### src/rtl/reorder_pkg.sv
// Shared defaults and state encoding for the reorder tag issuer.
package reorder_pkg;

  localparam int unsigned DefaultDw = 18;
  localparam int unsigned DefaultAw = 7;

  typedef enum logic {
    StRun,
    StDrain
  } issuer_state_e;

  // Next tag in the reorder window; wraps naturally at 2**AW.
  function automatic logic [31:0] tag_advance(input logic [31:0] tag, input int unsigned aw);
    logic [31:0] mask;
    mask = (32'd1 << aw) - 32'd1;
    return (tag + 32'd1) & mask;
  endfunction

endpackage

### src/rtl/credit_counter.sv
// Up/down credit counter for the reorder window: counts issued-but-unretired entries,
// flags a full window and latches an underflow error until reset.
module credit_counter #(
  parameter int unsigned AW = 7
) (
  input  logic        clk,
  input  logic        rst,
  input  logic        inc_i,
  input  logic        dec_i,
  output logic [AW:0] count_o,
  output logic        full_o,
  output logic        err_o
);

  localparam logic [AW:0] DepthCnt = {1'b1, {AW{1'b0}}};

  logic [AW:0] count_q, count_d;
  logic        full_q, full_d;
  logic        err_q, err_d;

  always_comb begin
    count_d = count_q;
    err_d   = err_q;
    case ({inc_i, dec_i})
      2'b10: begin
        if (count_q != DepthCnt) begin
          count_d = count_q + 1'b1;
        end
      end
      2'b01: begin
        if (count_q == '0) begin
          err_d = 1'b1;
        end else begin
          count_d = count_q - 1'b1;
        end
      end
      2'b11: begin
        // Simultaneous issue and retire cancel; a retire against an empty window is still an error.
        if (count_q == '0) begin
          err_d = 1'b1;
        end
      end
      default: ;
    endcase
    full_d = (count_d == DepthCnt);
  end

  always_ff @(posedge clk) begin
    if (rst) begin
      count_q <= '0;
      full_q  <= 1'b0;
      err_q   <= 1'b0;
    end else begin
      count_q <= count_d;
      full_q  <= full_d;
      err_q   <= err_d;
    end
  end

  assign count_o = count_q;
  assign full_o  = full_q;
  assign err_o   = err_q;

endmodule

### src/rtl/reorder_tag_issuer.sv
// Issues upstream requests with sequential reorder tags, limited by a credit window of 2**AW
// entries; a drain request quiesces issue until every tag retires, then restarts tags at 0.
module reorder_tag_issuer
  import reorder_pkg::*;
#(
  parameter int unsigned DW = DefaultDw,
  parameter int unsigned AW = DefaultAw
) (
  input  logic          clk,
  input  logic          rst,
  input  logic          req_vld,
  input  logic [DW-1:0] req_data,
  output logic          req_rdy,
  output logic          iss_vld,
  output logic [DW-1:0] iss_data,
  output logic [AW-1:0] iss_tag,
  input  logic          iss_rdy,
  input  logic          retire,
  input  logic          drain_req,
  output logic [AW:0]   outstanding,
  output logic          win_full,
  output logic          drain_done,
  output logic          err
);

  issuer_state_e state_q, state_d;
  logic [AW-1:0] tag_q, tag_d;
  logic          iss_vld_q, iss_vld_d;
  logic [DW-1:0] iss_data_q, iss_data_d;
  logic [AW-1:0] iss_tag_q, iss_tag_d;
  logic          drain_done_q, drain_done_d;
  logic          accept;
  logic          drain_exit;

  // The single output stage may refill in the same cycle it is being consumed.
  always_comb begin
    req_rdy = !rst && (state_q == StRun) && !win_full && (!iss_vld_q || iss_rdy);
    accept  = req_vld && req_rdy;
  end

  assign drain_exit = (state_q == StDrain) && (outstanding == '0) && !iss_vld_q;

  always_comb begin
    state_d      = state_q;
    tag_d        = tag_q;
    drain_done_d = 1'b0;
    unique case (state_q)
      StRun: begin
        if (drain_req) begin
          state_d = StDrain;
        end
      end
      StDrain: begin
        if (drain_exit) begin
          state_d      = StRun;
          tag_d        = '0;
          drain_done_d = 1'b1;
        end
      end
      default: state_d = StRun;
    endcase
    if (accept) begin
      tag_d = tag_q + 1'b1;
    end
  end

  always_comb begin
    iss_vld_d  = iss_vld_q;
    iss_data_d = iss_data_q;
    iss_tag_d  = iss_tag_q;
    if (accept) begin
      iss_vld_d  = 1'b1;
      iss_data_d = req_data;
      iss_tag_d  = tag_q;
    end else if (iss_rdy) begin
      iss_vld_d = 1'b0;
    end
  end

  always_ff @(posedge clk) begin
    if (rst) begin
      state_q      <= StRun;
      tag_q        <= '0;
      iss_vld_q    <= 1'b0;
      iss_data_q   <= '0;
      iss_tag_q    <= '0;
      drain_done_q <= 1'b0;
    end else begin
      state_q      <= state_d;
      tag_q        <= tag_d;
      iss_vld_q    <= iss_vld_d;
      iss_data_q   <= iss_data_d;
      iss_tag_q    <= iss_tag_d;
      drain_done_q <= drain_done_d;
    end
  end

  credit_counter #(
    .AW(AW)
  ) u_credit_counter (
    .clk     (clk),
    .rst     (rst),
    .inc_i   (accept),
    .dec_i   (retire),
    .count_o (outstanding),
    .full_o  (win_full),
    .err_o   (err)
  );

  assign iss_vld    = iss_vld_q;
  assign iss_data   = iss_data_q;
  assign iss_tag    = iss_tag_q;
  assign drain_done = drain_done_q;

endmodule
### config.mk
export PLATFORM = ihp-sg13g2
export DESIGN_NAME = reorder_tag_issuer
export DESIGN_NICKNAME = d
export VERILOG_FILES = /design/src/rtl/reorder_pkg.sv /design/src/rtl/credit_counter.sv /design/src/rtl/reorder_tag_issuer.sv
export SDC_FILE = /design/constraint.sdc
export NUM_CORES = 1
export LEC_CHECK = 0
export BUFFER_PORTS_ARGS = -buffer_cell sg13g2_buf_2
export CORE_MARGIN = 25
export CORE_UTILIZATION = 30
export CTS_CLUSTER_SIZE = 4
export DETAILED_ROUTE_END_ITERATION = 12
export SYNTH_ARGS = -nofsm -noshare
export SYNTH_HDL_FRONTEND = slang
export SYNTH_SLANG_ARGS = --single-unit
### constraint.sdc
create_clock -name clk -period 1.67 [get_ports clk]
set_input_delay 0.167 -clock clk [delete_from_list [all_inputs] [get_ports clk]]
set_output_delay 0.167 -clock clk [all_outputs]
set_load 0.01 [all_outputs]
Word-level counts from Yosys, hierarchy flattened

Cells that the tools add are included.

Register bits after elaboration: 45
Output and inout bits: 38

Add/sub/neg operators: 3
Equal/unequal tests: 5
Mux-type cells: 12
Bitwise logic cells: 1
Reductions and logical operators: 18

Operators by type and width:

| cell                                                                  | count |
|---|---|
| 7-bit two-way mux                                                     | 3 |
| 8-bit two-way mux                                                     | 2 |
| 8-bit case mux with 2 select lines                                    | 1 |
| 8-bit by 1-bit adder with 8-bit output, second input constant         | 1 |
| 8-bit equality test, second input constant                            | 1 |
| 8-bit logical NOT                                                     | 1 |
| 8-bit != test, second input constant                                  | 1 |
| 8-bit by 1-bit subtractor with 8-bit output, second input constant    | 1 |
| 7-bit by 1-bit adder with 7-bit output, second input constant         | 1 |
| 1-bit logical AND                                                     | 6 |
| 2-bit nonzero test                                                    | 3 |
| 1-bit two-way mux                                                     | 5 |
| 2-bit equality test, second input constant                            | 2 |
| 2-bit AND reduction                                                   | 2 |
| 2-bit OR reduction                                                    | 2 |
| 1-bit logical NOT                                                     | 3 |
| 2-bit by 1-bit equality test with 1-bit output, second input constant | 1 |
| 1-bit case mux with 2 select lines                                    | 1 |
| 1-bit logical OR                                                      | 1 |
| 1-bit NOT                                                             | 1 |

Logic depth before layout (Yosys ltp)

Gate-level depths: netlist of run 1.

Depth in word-level cells: 8
Gate-level depth with buffers: 8
Gate-level depth less buffers: 6

Cells and area by module

A second synthesis of run 1 with hierarchy kept.

Cell total of the unflattened synthesis: 269
Area, all modules: 4452.4 um^2

By module, submodules not included:

| module             | times used | cells each | area an instance (um^2) | sequential area each (um^2) |
|---|---|---|---|---|
| reorder_tag_issuer | 1          | 167        | 2946.6                  | 1714.6 |
| credit_counter     | 1          | 102        | 1505.8                  | 489.9 |

Least setup slack after synthesis of run 1

OpenSTA, ideal clock, no wires.

Kind: reg2reg
Start: register u_credit_counter.count_q[0] (netlist: u_credit_counter.count_o[0])
End: register u_credit_counter.full_q (netlist: u_credit_counter.full_o)
Data arrival time: 1.167 ns
Data required time: 1.550 ns
Path slack: 0.383 ns
Cell stages (with the launch flop): 8
Buffers on the path: 1
Clock period less this slack: 1.287 ns
Path through: dfrbpq_1 -> buf_8 -> nand3b_1 -> nor2_1 -> nand3_1 -> xnor2_1 -> a221oi_1 -> and4_1

Longest elaborated chain between the ends: 4

Ends and longest elaborated chain:

| item                                                                      | line                                       | RTL |
|---|---|---|
| start, declared                                                           | credit_counter.sv:17                       | `logic [AW:0] count_q, count_d;` |
| start signal, assigned                                                    | credit_counter.sv:54                       | `count_q <= count_d;` |
| 8-bit by 1-bit subtractor with 8-bit output, or another cell as far along | credit_counter.sv:34                       | `count_d = count_q - 1'b1;` |
| 8-bit two-way mux (on tied branches)                                      | credit_counter.sv:31, credit_counter.sv:26 |  |
| 8-bit case mux with 2 select lines (*)                                    | credit_counter.sv:24                       | `case ({inc_i, dec_i})` |
| 8-bit equality test (*)                                                   | credit_counter.sv:45                       | `full_d = (count_d == DepthCnt);` |
| end signal, assigned                                                      | credit_counter.sv:55                       | `full_q <= full_d;` |
| end, declared                                                             | credit_counter.sv:18                       | `logic full_q, full_d;` |

Mark *: on every way between the ends. The rest lies on a longest branch, timed or not.
A chain may end at the register's enable or synchronous reset.

Worst setup path after layout of run 1

Start: register state_q
End: register tag_q[3]

Longest elaborated chain between the ends: 7

Ends and longest elaborated chain:

| item                            | line                     | RTL |
|---|---|---|
| start, declared                 | reorder_tag_issuer.sv:26 | `issuer_state_e state_q, state_d;` |
| start signal, assigned          | reorder_tag_issuer.sv:82 | `state_q <= StRun;` |
| start signal, assigned          | reorder_tag_issuer.sv:89 | `state_q <= state_d;` |
| 1-bit NOT                       | -                        |  |
| 1-bit logical AND (3 in series) | reorder_tag_issuer.sv:37 | `req_rdy = !rst && (state_q == StRun) && !win_full && (!iss_vld_q \|\| iss_rdy);` |
| 1-bit logical AND               | reorder_tag_issuer.sv:38 | `accept = req_vld && req_rdy;` |
| 2-bit nonzero test (no line)    | -                        |  |
| 2-bit AND reduction (no line)   | -                        |  |
| end signal, assigned            | reorder_tag_issuer.sv:90 | `tag_q <= tag_d;` |
| end, declared                   | reorder_tag_issuer.sv:27 | `logic [AW-1:0] tag_q, tag_d;` |

Parallel ways exist; a longest one is shown, timed or not.

==> impl_metrics.py, run 1 <==
metrics = {
    "run_status": {
        "status": "completed",
    },
    "drt": {
        "vias": 2098,
        "final_antenna_net_count": 0,
        "via_per_inst": 5.298,
        "wl_per_cell_um": 22.72,
        "drc": 0,
        "firstDrtPassIters": 4,
        "drt-initial-drc-count": 131,
        "routed_wirelength_um": 8996,
    },
    "global_routing": {
        "grt_pass1_vias": 2139,
        "grt_max_degree": 9,
        "grt_usage": 0.04464,
        "antenna_found_initial": 0,
        "overflow": 0,
        "grt_pass1_wl_um": 14080,
    },
    "worst_hold_path": {
        "whs_path_depth": 3,
        "worstHoldPathType": "input pin to register",
    },
    "worst_setup_path": {
        "crit_top_cell": "buf_1",
        "cp-end-kind": "register",
        "path_delay_family": "buffers and inverters",
        "cp_data_required_time_ns": 1.78,
        "slowest_stage": "dfrbpq_1",
        "reg2reg_to": "tag_q[3]",
        "crit_buf_inv": 4,
        "r2r_cells": 8,
        "arrival_ns": 1.58,
        "cp-start-kind": "register",
        "reg2reg_from": "state_q",
        "crit_cells": 8,
        "r2r_setup_slack_ns": 0.20,
        "crit_chain": "or2_1, nor3_2, buf_1, buf_1, buf_1, buf_1, nand3b_1, a21oi_1",
        "cp_slowest_stage_delay_ns": 0.20,
        "critPathKind": "register to register",
        "critical_path.startpoint": "state_q",
        "cp_max_fo": 8,
        "crit_end": "tag_q[3]",
    },
    "synth": {
        "postSynthAreaPerCell_sq_um": 15.69,
        "ys_ff_latch": 45,
        "synthMuxAreaShare": 0.008662,
        "syn_area_sq_mm": 0.004189,
        "ys_warn_count": 1,
        "syn_inst": 267,
        "synthXorXnorAreaFrac": 0.01039,
        "synth-simple-area-share": 0.2716,
        "synthFlopType": "dfrbpq_1",
        "synth_compound_area_frac": 0.1351,
        "synth_comb_area_leader": "simple AND/OR/NAND/NOR gates",
        "synth_cell_types": 29,
        "seq_area_frac_synth": 0.5262,
    },
    "timing": {
        "max_slew_margin": 0.8754,
        "finalSetupViolations": 0,
        "fanout_violations": 0,
        "period_share": 0.8817,
        "slew_viol_final": 0,
        "fmax_mhz": 679.2,
        "worstMarginPinSlew_ns": 0.3124,
        "finalHoldViolCount": 0,
        "fin_ws_ns": 0.1976,
        "min_period_ns": 1.472,
        "grt_setup_unrepaired": "false",
        "fin_worst_skew_ns": 0.006048,
        "fin_tns_setup_ns": 0,
    },
    "cts": {
        "cts_max_level": 3,
        "cts_buffer_depth": 2,
        "cts_resized": 0,
        "clock-sinks": 45,
        "cts.repair_timing.setup_buffer_count": 0,
        "clockRootBuffer": "buf_4",
        "cts_buffers": 9,
        "hold_buffers": 0,
        "cts_tree": "built",
        "cts.clk_slew.worst_paths_ns": 0.05,
        "clock_latency_ns": 0.23,
    },
    "power": {
        "p_per_area_mw_per_mm2": 456.6,
        "vdd_drop_max_uv": 3095,
        "p_total_mw": 2.404,
        "leakage_nw": 518.8,
    },
    "place": {
        "port_buffers": 61,
        "gp_congestion": 0.4983,
        "post-dp-hpwl_um": 7234,
        "place_ws_ns": 0.2118,
    },
    "cells_and_area": {
        "area_growth_pct": 25.68,
        "n_antenna_cell": 0,
        "multi_input_comb_area_sq_mm": 0.001784,
        "drive_gt1_frac": 0.1818,
        "seqCellArea_sq_mm": 0.002205,
        "fin_nets": 419,
        "fill_cells": 875,
    },
    "die": {
        "die_area_sq_mm": 0.02828,
        "rows": 30,
        "die_w_um": 168.2,
        "die_h_um": 168.2,
        "initial_core_util": 0.3141,
        "core_area_sq_mm": 0.01334,
        "well_tap_count": 0,
        "io_pins": 62,
    },
    "flow_run": {
        "cap_violations": 0,
    },
}
[sequential cells by signal (all words and copies together) (netlist names)]
name and flops:
u_credit_counter.count_o 8, iss_tag 7, drain_done 1, state_q 1, iss_data 18, iss_vld 1
u_credit_counter.full_o 1, tag_q 7, u_credit_counter.err_o 1
[worst reg2reg max path, delay by kind of cell (launching register included)]
kind            cells  stage delay (ns)
compound gates      1             0.08
buf+inv             4             0.62
simple gates        3             0.45
flops               1             0.20
[layout by cell type (no fill, tap or decap), types with 4 or more instances in the layout]
| cell | netlist | layout |
|---|---|---|
| o21ai_1 | 12 | 12 |
| dfrbpq_1 | 45 | 45 |
| inv_1 | 7 | 10 |
| nor2_1 | 20 | 20 |
| and2_1 | 4 | 4 |
| nor3_1 | 10 | 10 |
| nand2_1 | 58 | 58 |
| buf_2 | 5 | 62 |
| nand3_1 | 7 | 7 |
| a22oi_1 | 4 | 4 |
| nand3b_1 | 7 | 7 |
| buf_4 | 1 | 9 |
| or2_1 | 4 | 4 |
| nand2b_1 | 7 | 7 |
| tiehi | 1 | 45 |
| buf_1 | 10 | 28 |
| a21oi_1 | 38 | 38 |
[logic make-up after synthesis]
logic type,after synthesis
AO/OA/AOI/OAI,59
multiplexers,2
other,1
buffers and inverters,24
XOR/XNOR,3
AND/OR/NAND/NOR,133
flip-flops,45
[where the power goes]
part	total [mW]	switching [mW]	internal (mW)
Combinational	0.383	0.217	0.166
Clock	0.443	0.239	0.204
Sequential	1.58	0.0414	1.54
Total	2.40	0.497	1.91
[through the flow]
| step | hold slack [ns] | std cells | util | cell area, sq um |
|---|---|---|---|---|
| finish | 0.1042 | 396 | 0.3948 | 5265 |
| global route | 0.07254 | 396 | 0.3948 | 5265 |
| CTS | 0.08363 | 396 | 0.3948 | 5265 |
| detailed placement | 0.2851 | 384 | 0.3838 | 5118 |
| global placement | 0.2849 | 384 | 0.3838 | 5118 |
| floorplan | 0.2728 | 311 | - | 4509 |
[cell type report]
class	instances	share of cell area
sequential	45	0.4187
multi-input combinational	197	0.3387
timing repair buffer	90	0.1454
tie	45	0.06203
clock buffer	9	0.02481
inverter	7	0.007236
clock inverter	3	0.003101
[metal layers]
layer   routed length [um]  track usage
Metal5                   0            0
Metal4                  92            0
Metal3                3958      0.06811
Metal2                4946       0.1158
[Yosys cell counts (4+ instances only)]
cell type / n / area share
and2_1: 4 / 0.0087
nor2_1: 20 / 0.035
o21ai_1: 12 / 0.026
or2_1: 4 / 0.0087
nand2b_1: 7 / 0.015
nand3b_1: 7 / 0.021
a21oi_1: 38 / 0.082
dfrbpq_1: 45 / 0.53
nand3_1: 7 / 0.015
a22oi_1: 4 / 0.010
nand2_1: 58 / 0.10
buf_1: 10 / 0.017
buf_2: 5 / 0.011
nor3_1: 10 / 0.022
inv_1: 7 / 0.0091
[how the worst min path moves through the flow]
stage / from / to / slack [ns]
floorplan: req_data[0] / iss_data[0] / 0.27
CTS: req_data[12] / iss_data[12] / 0.08
global placement: u_credit_counter.err_o / u_credit_counter.err_o / 0.28
global route: req_data[9] / iss_data[9] / 0.07
finish: req_data[12] / iss_data[12] / 0.10
detailed placement: u_credit_counter.err_o / u_credit_counter.err_o / 0.29
(Power assumes the default switching activity.)
==> run 2, diff against run 1 <==
- clock period: 1.67 -> 1.3 ns (I/O delays scaled with it)
==> run 2 against run 1 <==
Against the previous run: via count rose by 4.3%; clock power increased by 32%; global-route usage increased by 0.11 points; highest routed layer unchanged.
==> impl_metrics.py, run 2 (synthesized netlist as in run 1, its figures left out) <==
metrics = {
    "drt": {
        "wl_per_cell_um": 22.93,
        "metal2Wirelength_um": 5281,
        "wl_metal3_um": 3963,
        "drt-initial-drc-count": 147,
        "routed_wirelength_um": 9446,
        "wl_metal4_um": 202,
        "vias": 2188,
        "drc": 0,
        "firstDrtPassIters": 4,
        "final_antenna_net_count": 0,
        "via_per_inst": 5.311,
    },
    "timing": {
        "fin_tns_setup_ns": 0,
        "fanout_violations": 0,
        "max_slew_margin": 0.8804,
        "finalSetupViolations": 0,
        "slew_viol_final": 0,
        "period_share": 0.9879,
        "finalHoldViolCount": 0,
        "min_period_ns": 1.284,
        "fin_worst_skew_ns": 0.006033,
        "grt_setup_unrepaired": "true",
        "fmax_mhz": 778.6,
        "worstMarginPinSlew_ns": 0.2998,
    },
    "cells_and_area": {
        "drive_gt1_frac": 0.2282,
        "seqCellArea_sq_mm": 0.002210,
        "fill_cells": 863,
        "utilization": 0.4117,
        "largest_register_ffs": 18,
        "layout_common_cells": "69 x buf_2, 58 x nand2_1, 45 x tiehi",
        "fin_nets": 435,
        "final_common_cell": "buf_2",
        "multi_input_comb_area_sq_mm": 0.001818,
        "n_antenna_cell": 0,
        "area_growth_pct": 31.05,
    },
    "place": {
        "gp_congestion": 0.4991,
        "post-dp-hpwl_um": 7481,
        "port_buffers": 61,
    },
    "die": {
        "die_w_um": 168.2,
        "core_area_sq_mm": 0.01334,
        "die_h_um": 168.2,
        "well_tap_count": 0,
        "io_pins": 62,
        "rows": 30,
        "initial_core_util": 0.3141,
        "die_area_sq_mm": 0.02828,
    },
    "cts": {
        "cts_tree": "built",
        "clockRootBuffer": "buf_4",
        "clock_latency_ns": 0.23,
        "cts_buffers": 9,
        "cts_max_level": 3,
        "clock-sinks": 45,
        "cts_buffer_depth": 2,
        "cts.clk_slew.worst_paths_ns": 0.05,
        "hold_buffers": 0,
    },
    "power": {
        "vdd_drop_max_uv": 5150,
        "p_total_mw": 3.200,
        "clock_power_share": 0.183,
        "switchingPower_uw": 687.6,
        "intPower_mw": 2.512,
        "leakage_nw": 508.2,
        "p_per_area_mw_per_mm2": 582.8,
        "p_seq_frac": 0.630,
        "combPwrFrac": 0.187,
        "p_sw_frac": 0.2149,
    },
    "worst_setup_path": {
        "arrival_ns": 1.40,
        "cp_max_fo": 5,
        "cp-start-kind": "register",
        "r2r_setup_slack_ns": 0.02,
        "slowest_stage": "or3_2",
        "crit_top_cell": "or2_1",
        "crit_buf_inv": 1,
        "crit_end": "u_credit_counter.full_o",
        "crit_cells": 7,
        "critPathKind": "register to register",
        "crit_chain": "or2_1, or3_2, buf_1, or2_1, and3_1, nor2b_1, and4_1",
        "r2r_cells": 7,
        "cp_data_required_time_ns": 1.42,
        "reg2reg_to": "u_credit_counter.full_o",
        "critical_path.startpoint": "u_credit_counter.full_o",
        "reg2reg_from": "u_credit_counter.full_o",
        "cp_slowest_stage_delay_ns": 0.25,
        "cp-end-kind": "register",
        "path_delay_family": "simple AND/OR/NAND/NOR gates",
    },
    "global_routing": {
        "use_metal3": 0.06970,
        "antenna_found_initial": 0,
        "use_metal4": 0,
        "top_usage_layer": "Metal2",
        "grt_pass1_vias": 2206,
        "overflow": 0,
        "grt_max_degree": 9,
        "grt_pass1_wl_um": 14520,
        "grt_usage": 0.04578,
        "metal2_usage": 0.1189,
    },
    "worst_hold_path": {
        "worstHoldPathType": "input pin to register",
    },
    "run_status": {
        "status": "completed",
    },
    "flow_run": {
        "cap_violations": 0,
    },
}
==> run 2: cell types whose count changed in the layout (fill, tap and decap cells not counted), sizes merged <==
cell / before / now
buf: 99 / 115
==> run 2: worst min-delay path by stage <==
stage / startpoint / end / slack, ns / depth (start not counted)
floorplan: req_data[0] / iss_data[0] / 0.24 / 2
global placement: u_credit_counter.err_o / u_credit_counter.err_o / 0.27 / 2
detailed placement: u_credit_counter.err_o / u_credit_counter.err_o / 0.28 / 2
CTS: req_data[13] / iss_data[13] / 0.04 / 3
global route: req_data[13] / iss_data[13] / 0.03 / 3
finish: req_data[13] / iss_data[13] / 0.06 / 3
==> run 2: area by class of cell <==
| class | instances | share of cell area |
|---|---|---|
| flip-flops and latches | 45 | 0.4025 |
| multi-input cells | 197 | 0.3311 |
| repair buffers | 106 | 0.1732 |
| tie cells | 45 | 0.05948 |
| clock buffers | 9 | 0.02379 |
| inverters | 7 | 0.006940 |
| clock inverters | 3 | 0.002974 |
==> run 2: power groups by stage <==
stage / Combinational, mW / Sequential [mW] / Clock [mW]
finish: 0.599 / 2.02 / 0.585
global route: 0.668 / 2.02 / 0.672
CTS: 0.561 / 2.01 / 0.608
detailed placement: 0.553 / 2.04 / 0
global placement: 0.538 / 2.03 / 0
floorplan: 0.325 / 2.05 / 0
==> run 2: metrics by stage <==
stage,instances,worst slack [ns],hold WS (ns),area [sq um]
4_1_cts,405,0.003644,0.04426,5374
3_3_place_gp,393,-0.004684,0.2734,5224
5_1_grt,412,-0.03838,0.02990,5490
2_1_floorplan,311,0.01281,0.2358,4509
6_report,412,0.01568,0.05712,5490
3_5_place_dp,393,-0.01857,0.2810,5224
==> run 2: per-layer routing <==
| metal | vias to the layer above | part of all wire |
|---|---|---|
| Metal2 | 956 | 0.56 |
| Metal3 | 40 | 0.42 |
| Metal1 | 1192 | - |
| Metal4 | 0 | 0.021 |
| Metal5 | - | 0 |
==> run 2: worst reg2reg max path: cells and delay by family (launching register included) <==
family,cells,stage delay (ns)
flops,1,0.19
simple gates,6,0.89
buf+inv,1,0.10
==> run 2: timing repair <==
action                                 CTS  global route
pin swaps                                1            11
endpoints found under the hold margin    0             0
resized for setup                        2            17
setup buffers                            0             7
setup endpoints to repair               10            28
==> run 3, diff against run 2 <==
- HOLD_SLACK_MARGIN: not set -> 0.08
==> run 3 against run 2 <==
Against the previous run: sequential power is essentially flat; largest power group unchanged; worst hold slack improved by 0.045 ns; sequential share of layout area fell by 2.0 points; largest cell class unchanged; power is 0.95% higher; global-route usage increased by 0.18 points; utilization up 2.2 points.
==> impl_metrics.py, run 3 (synthesized netlist as in run 1, its figures left out) <==
metrics = {
    "cells_and_area": {
        "largest_register_ffs": 18,
        "final_common_cell": "buf_2",
        "area_growth_pct": 38.11,
        "n_antenna_cell": 0,
        "fin_nets": 453,
        "layout_common_cells": "69 x buf_2, 58 x nand2_1, 45 x tiehi",
        "drive_gt1_frac": 0.2209,
    },
    "power": {
        "p_seq_frac": 0.624,
        "clock_power_share": 0.180,
        "leakage_nw": 497.7,
        "p_per_area_mw_per_mm2": 558.2,
        "p_sw_frac": 0.2131,
        "combPwrFrac": 0.196,
        "vdd_drop_max_uv": 4406,
        "intPower_mw": 2.541,
        "switchingPower_uw": 688.2,
    },
    "drt": {
        "firstDrtPassIters": 4,
        "drc": 0,
        "wl_per_cell_um": 22.87,
        "final_antenna_net_count": 0,
        "drt-initial-drc-count": 156,
        "vias": 2268,
        "routed_wirelength_um": 9833,
        "via_per_inst": 5.274,
    },
    "global_routing": {
        "grt_usage": 0.04758,
        "grt_pass1_vias": 2272,
        "grt_max_degree": 9,
        "grt_pass1_wl_um": 15120,
        "antenna_found_initial": 0,
        "overflow": 0,
    },
    "run_status": {
        "status": "completed",
    },
    "timing": {
        "fin_tns_setup_ns": 0,
        "fin_worst_skew_ns": 0.006001,
        "fanout_violations": 0,
        "max_slew_margin": 0.8803,
        "grt_setup_unrepaired": "true",
        "min_period_ns": 1.278,
        "slew_viol_final": 0,
        "finalHoldViolCount": 0,
        "worstMarginPinSlew_ns": 0.3001,
        "finalSetupViolations": 0,
        "hold_slack_ns": 0.1018,
        "period_share": 0.9828,
        "fmax_mhz": 782.7,
    },
    "die": {
        "die_w_um": 168.2,
        "die_h_um": 168.2,
        "die_area_sq_mm": 0.02828,
        "core_area_sq_mm": 0.01334,
        "well_tap_count": 0,
        "rows": 30,
        "io_pins": 62,
        "initial_core_util": 0.3141,
    },
    "cts": {
        "cts_buffer_depth": 2,
        "clock-sinks": 45,
        "cts_buffers": 9,
        "clock_latency_ns": 0.23,
        "clockRootBuffer": "buf_4",
        "cts_max_level": 3,
        "cts.clk_slew.worst_paths_ns": 0.05,
        "cts_tree": "built",
    },
    "worst_setup_path": {
        "cp_data_required_time_ns": 1.42,
        "r2r_setup_slack_ns": 0.02,
        "reg2reg_to": "u_credit_counter.full_o",
        "reg2reg_from": "u_credit_counter.full_o",
        "critPathKind": "register to register",
        "arrival_ns": 1.40,
        "cp-start-kind": "register",
        "cp-end-kind": "register",
        "r2r_cells": 7,
        "cp_max_fo": 5,
    },
    "worst_hold_path": {
        "whs_endpoint": "state_q",
        "holdCritStartpoint": "drain_req",
        "worstHoldPathType": "input pin to register",
        "whs_path_depth": 3,
    },
    "place": {
        "post-dp-hpwl_um": 7481,
        "gp_congestion": 0.4991,
        "port_buffers": 61,
    },
    "flow_run": {
        "cap_violations": 0,
    },
}
run 3: changes by cell type in the layout (fill, tap and decap cells not counted), sizes merged:
| cell | change |
|---|---|
| dlygate4sd3 | +18 |
run 3: worst max-delay path by stage:
stage | endpoint | start | slack [ns] | cells past startpoint
2_1_floorplan | u_credit_counter.full_o | u_credit_counter.count_o[0] | 0.01 | 7
3_3_place_gp | u_credit_counter.full_o | state_q | -0.005 | 7
3_5_place_dp | iss_data[5] | state_q | -0.02 | 7
4_1_cts | u_credit_counter.full_o | iss_vld | 0.004 | 7
5_1_grt | u_credit_counter.full_o | u_credit_counter.full_o | -0.03 | 7
6_report | u_credit_counter.full_o | u_credit_counter.full_o | 0.02 | 7
run 3: final cells by class:
class | instances | area [sq um]
clock buffers | 9 | 130.6
flip-flops and latches | 45 | 2212
repair buffers | 124 | 1245
clock inverters | 3 | 16.33
multi-input cells | 197 | 1818
fillers | 840 | 7550
inverters | 7 | 38.10
tie cells | 45 | 326.6
run 3: worst max-delay path, stage by stage, from the launching register on:
cell and delay [ns]:
dfrbpq_1 0.19, or2_1 0.14, or3_2 0.24, buf_1 0.10, or2_1 0.13, and3_1 0.10, nor2b_1 0.10, and4_1 0.17
run 3: power groups by stage:
stage	clock (mW)	sequential (mW)	combinational (mW)
2_1_floorplan	0	2.05	0.325
3_3_place_gp	0	2.03	0.538
3_5_place_dp	0	2.04	0.553
4_1_cts	0.608	2.01	0.594
5_1_grt	0.667	2.02	0.704
6_report	0.580	2.02	0.633
run 3: timing repair:
action | in CTS | in global routing
gates resized for setup | 2 | 18
hold buffers | 18 | 0
gates cloned | 0 | 0
endpoints found under the setup margin | 10 | 28
endpoints found under the hold margin | 18 | 0
pin swaps | 1 | 11
setup buffers | 0 | 7
run 3: routing by layer:
layer   GRT usage  up-vias  routed length [um]
Metal1          -     1229                   -
Metal2     0.1267      987                5586
Metal3    0.07007       52                3979
Metal5          0        -                   0
Metal4          0        0                 266
run 3: per-stage QoR:
| stage | area, sq um | utilization | setup slack, ns | total power, mW | std cells |
|---|---|---|---|---|---|
| finish | 5786 | 0.4339 | 0.02232 | 3.230 | 430 |
| global placement | 5224 | 0.3917 | -0.004684 | 2.571 | 393 |
| global route | 5786 | 0.4339 | -0.03469 | 3.391 | 430 |
| detailed placement | 5224 | 0.3917 | -0.01857 | 2.589 | 393 |
| floorplan | 4509 | - | 0.01281 | 2.376 | 311 |
| CTS | 5668 | 0.4250 | 0.003644 | 3.211 | 423 |
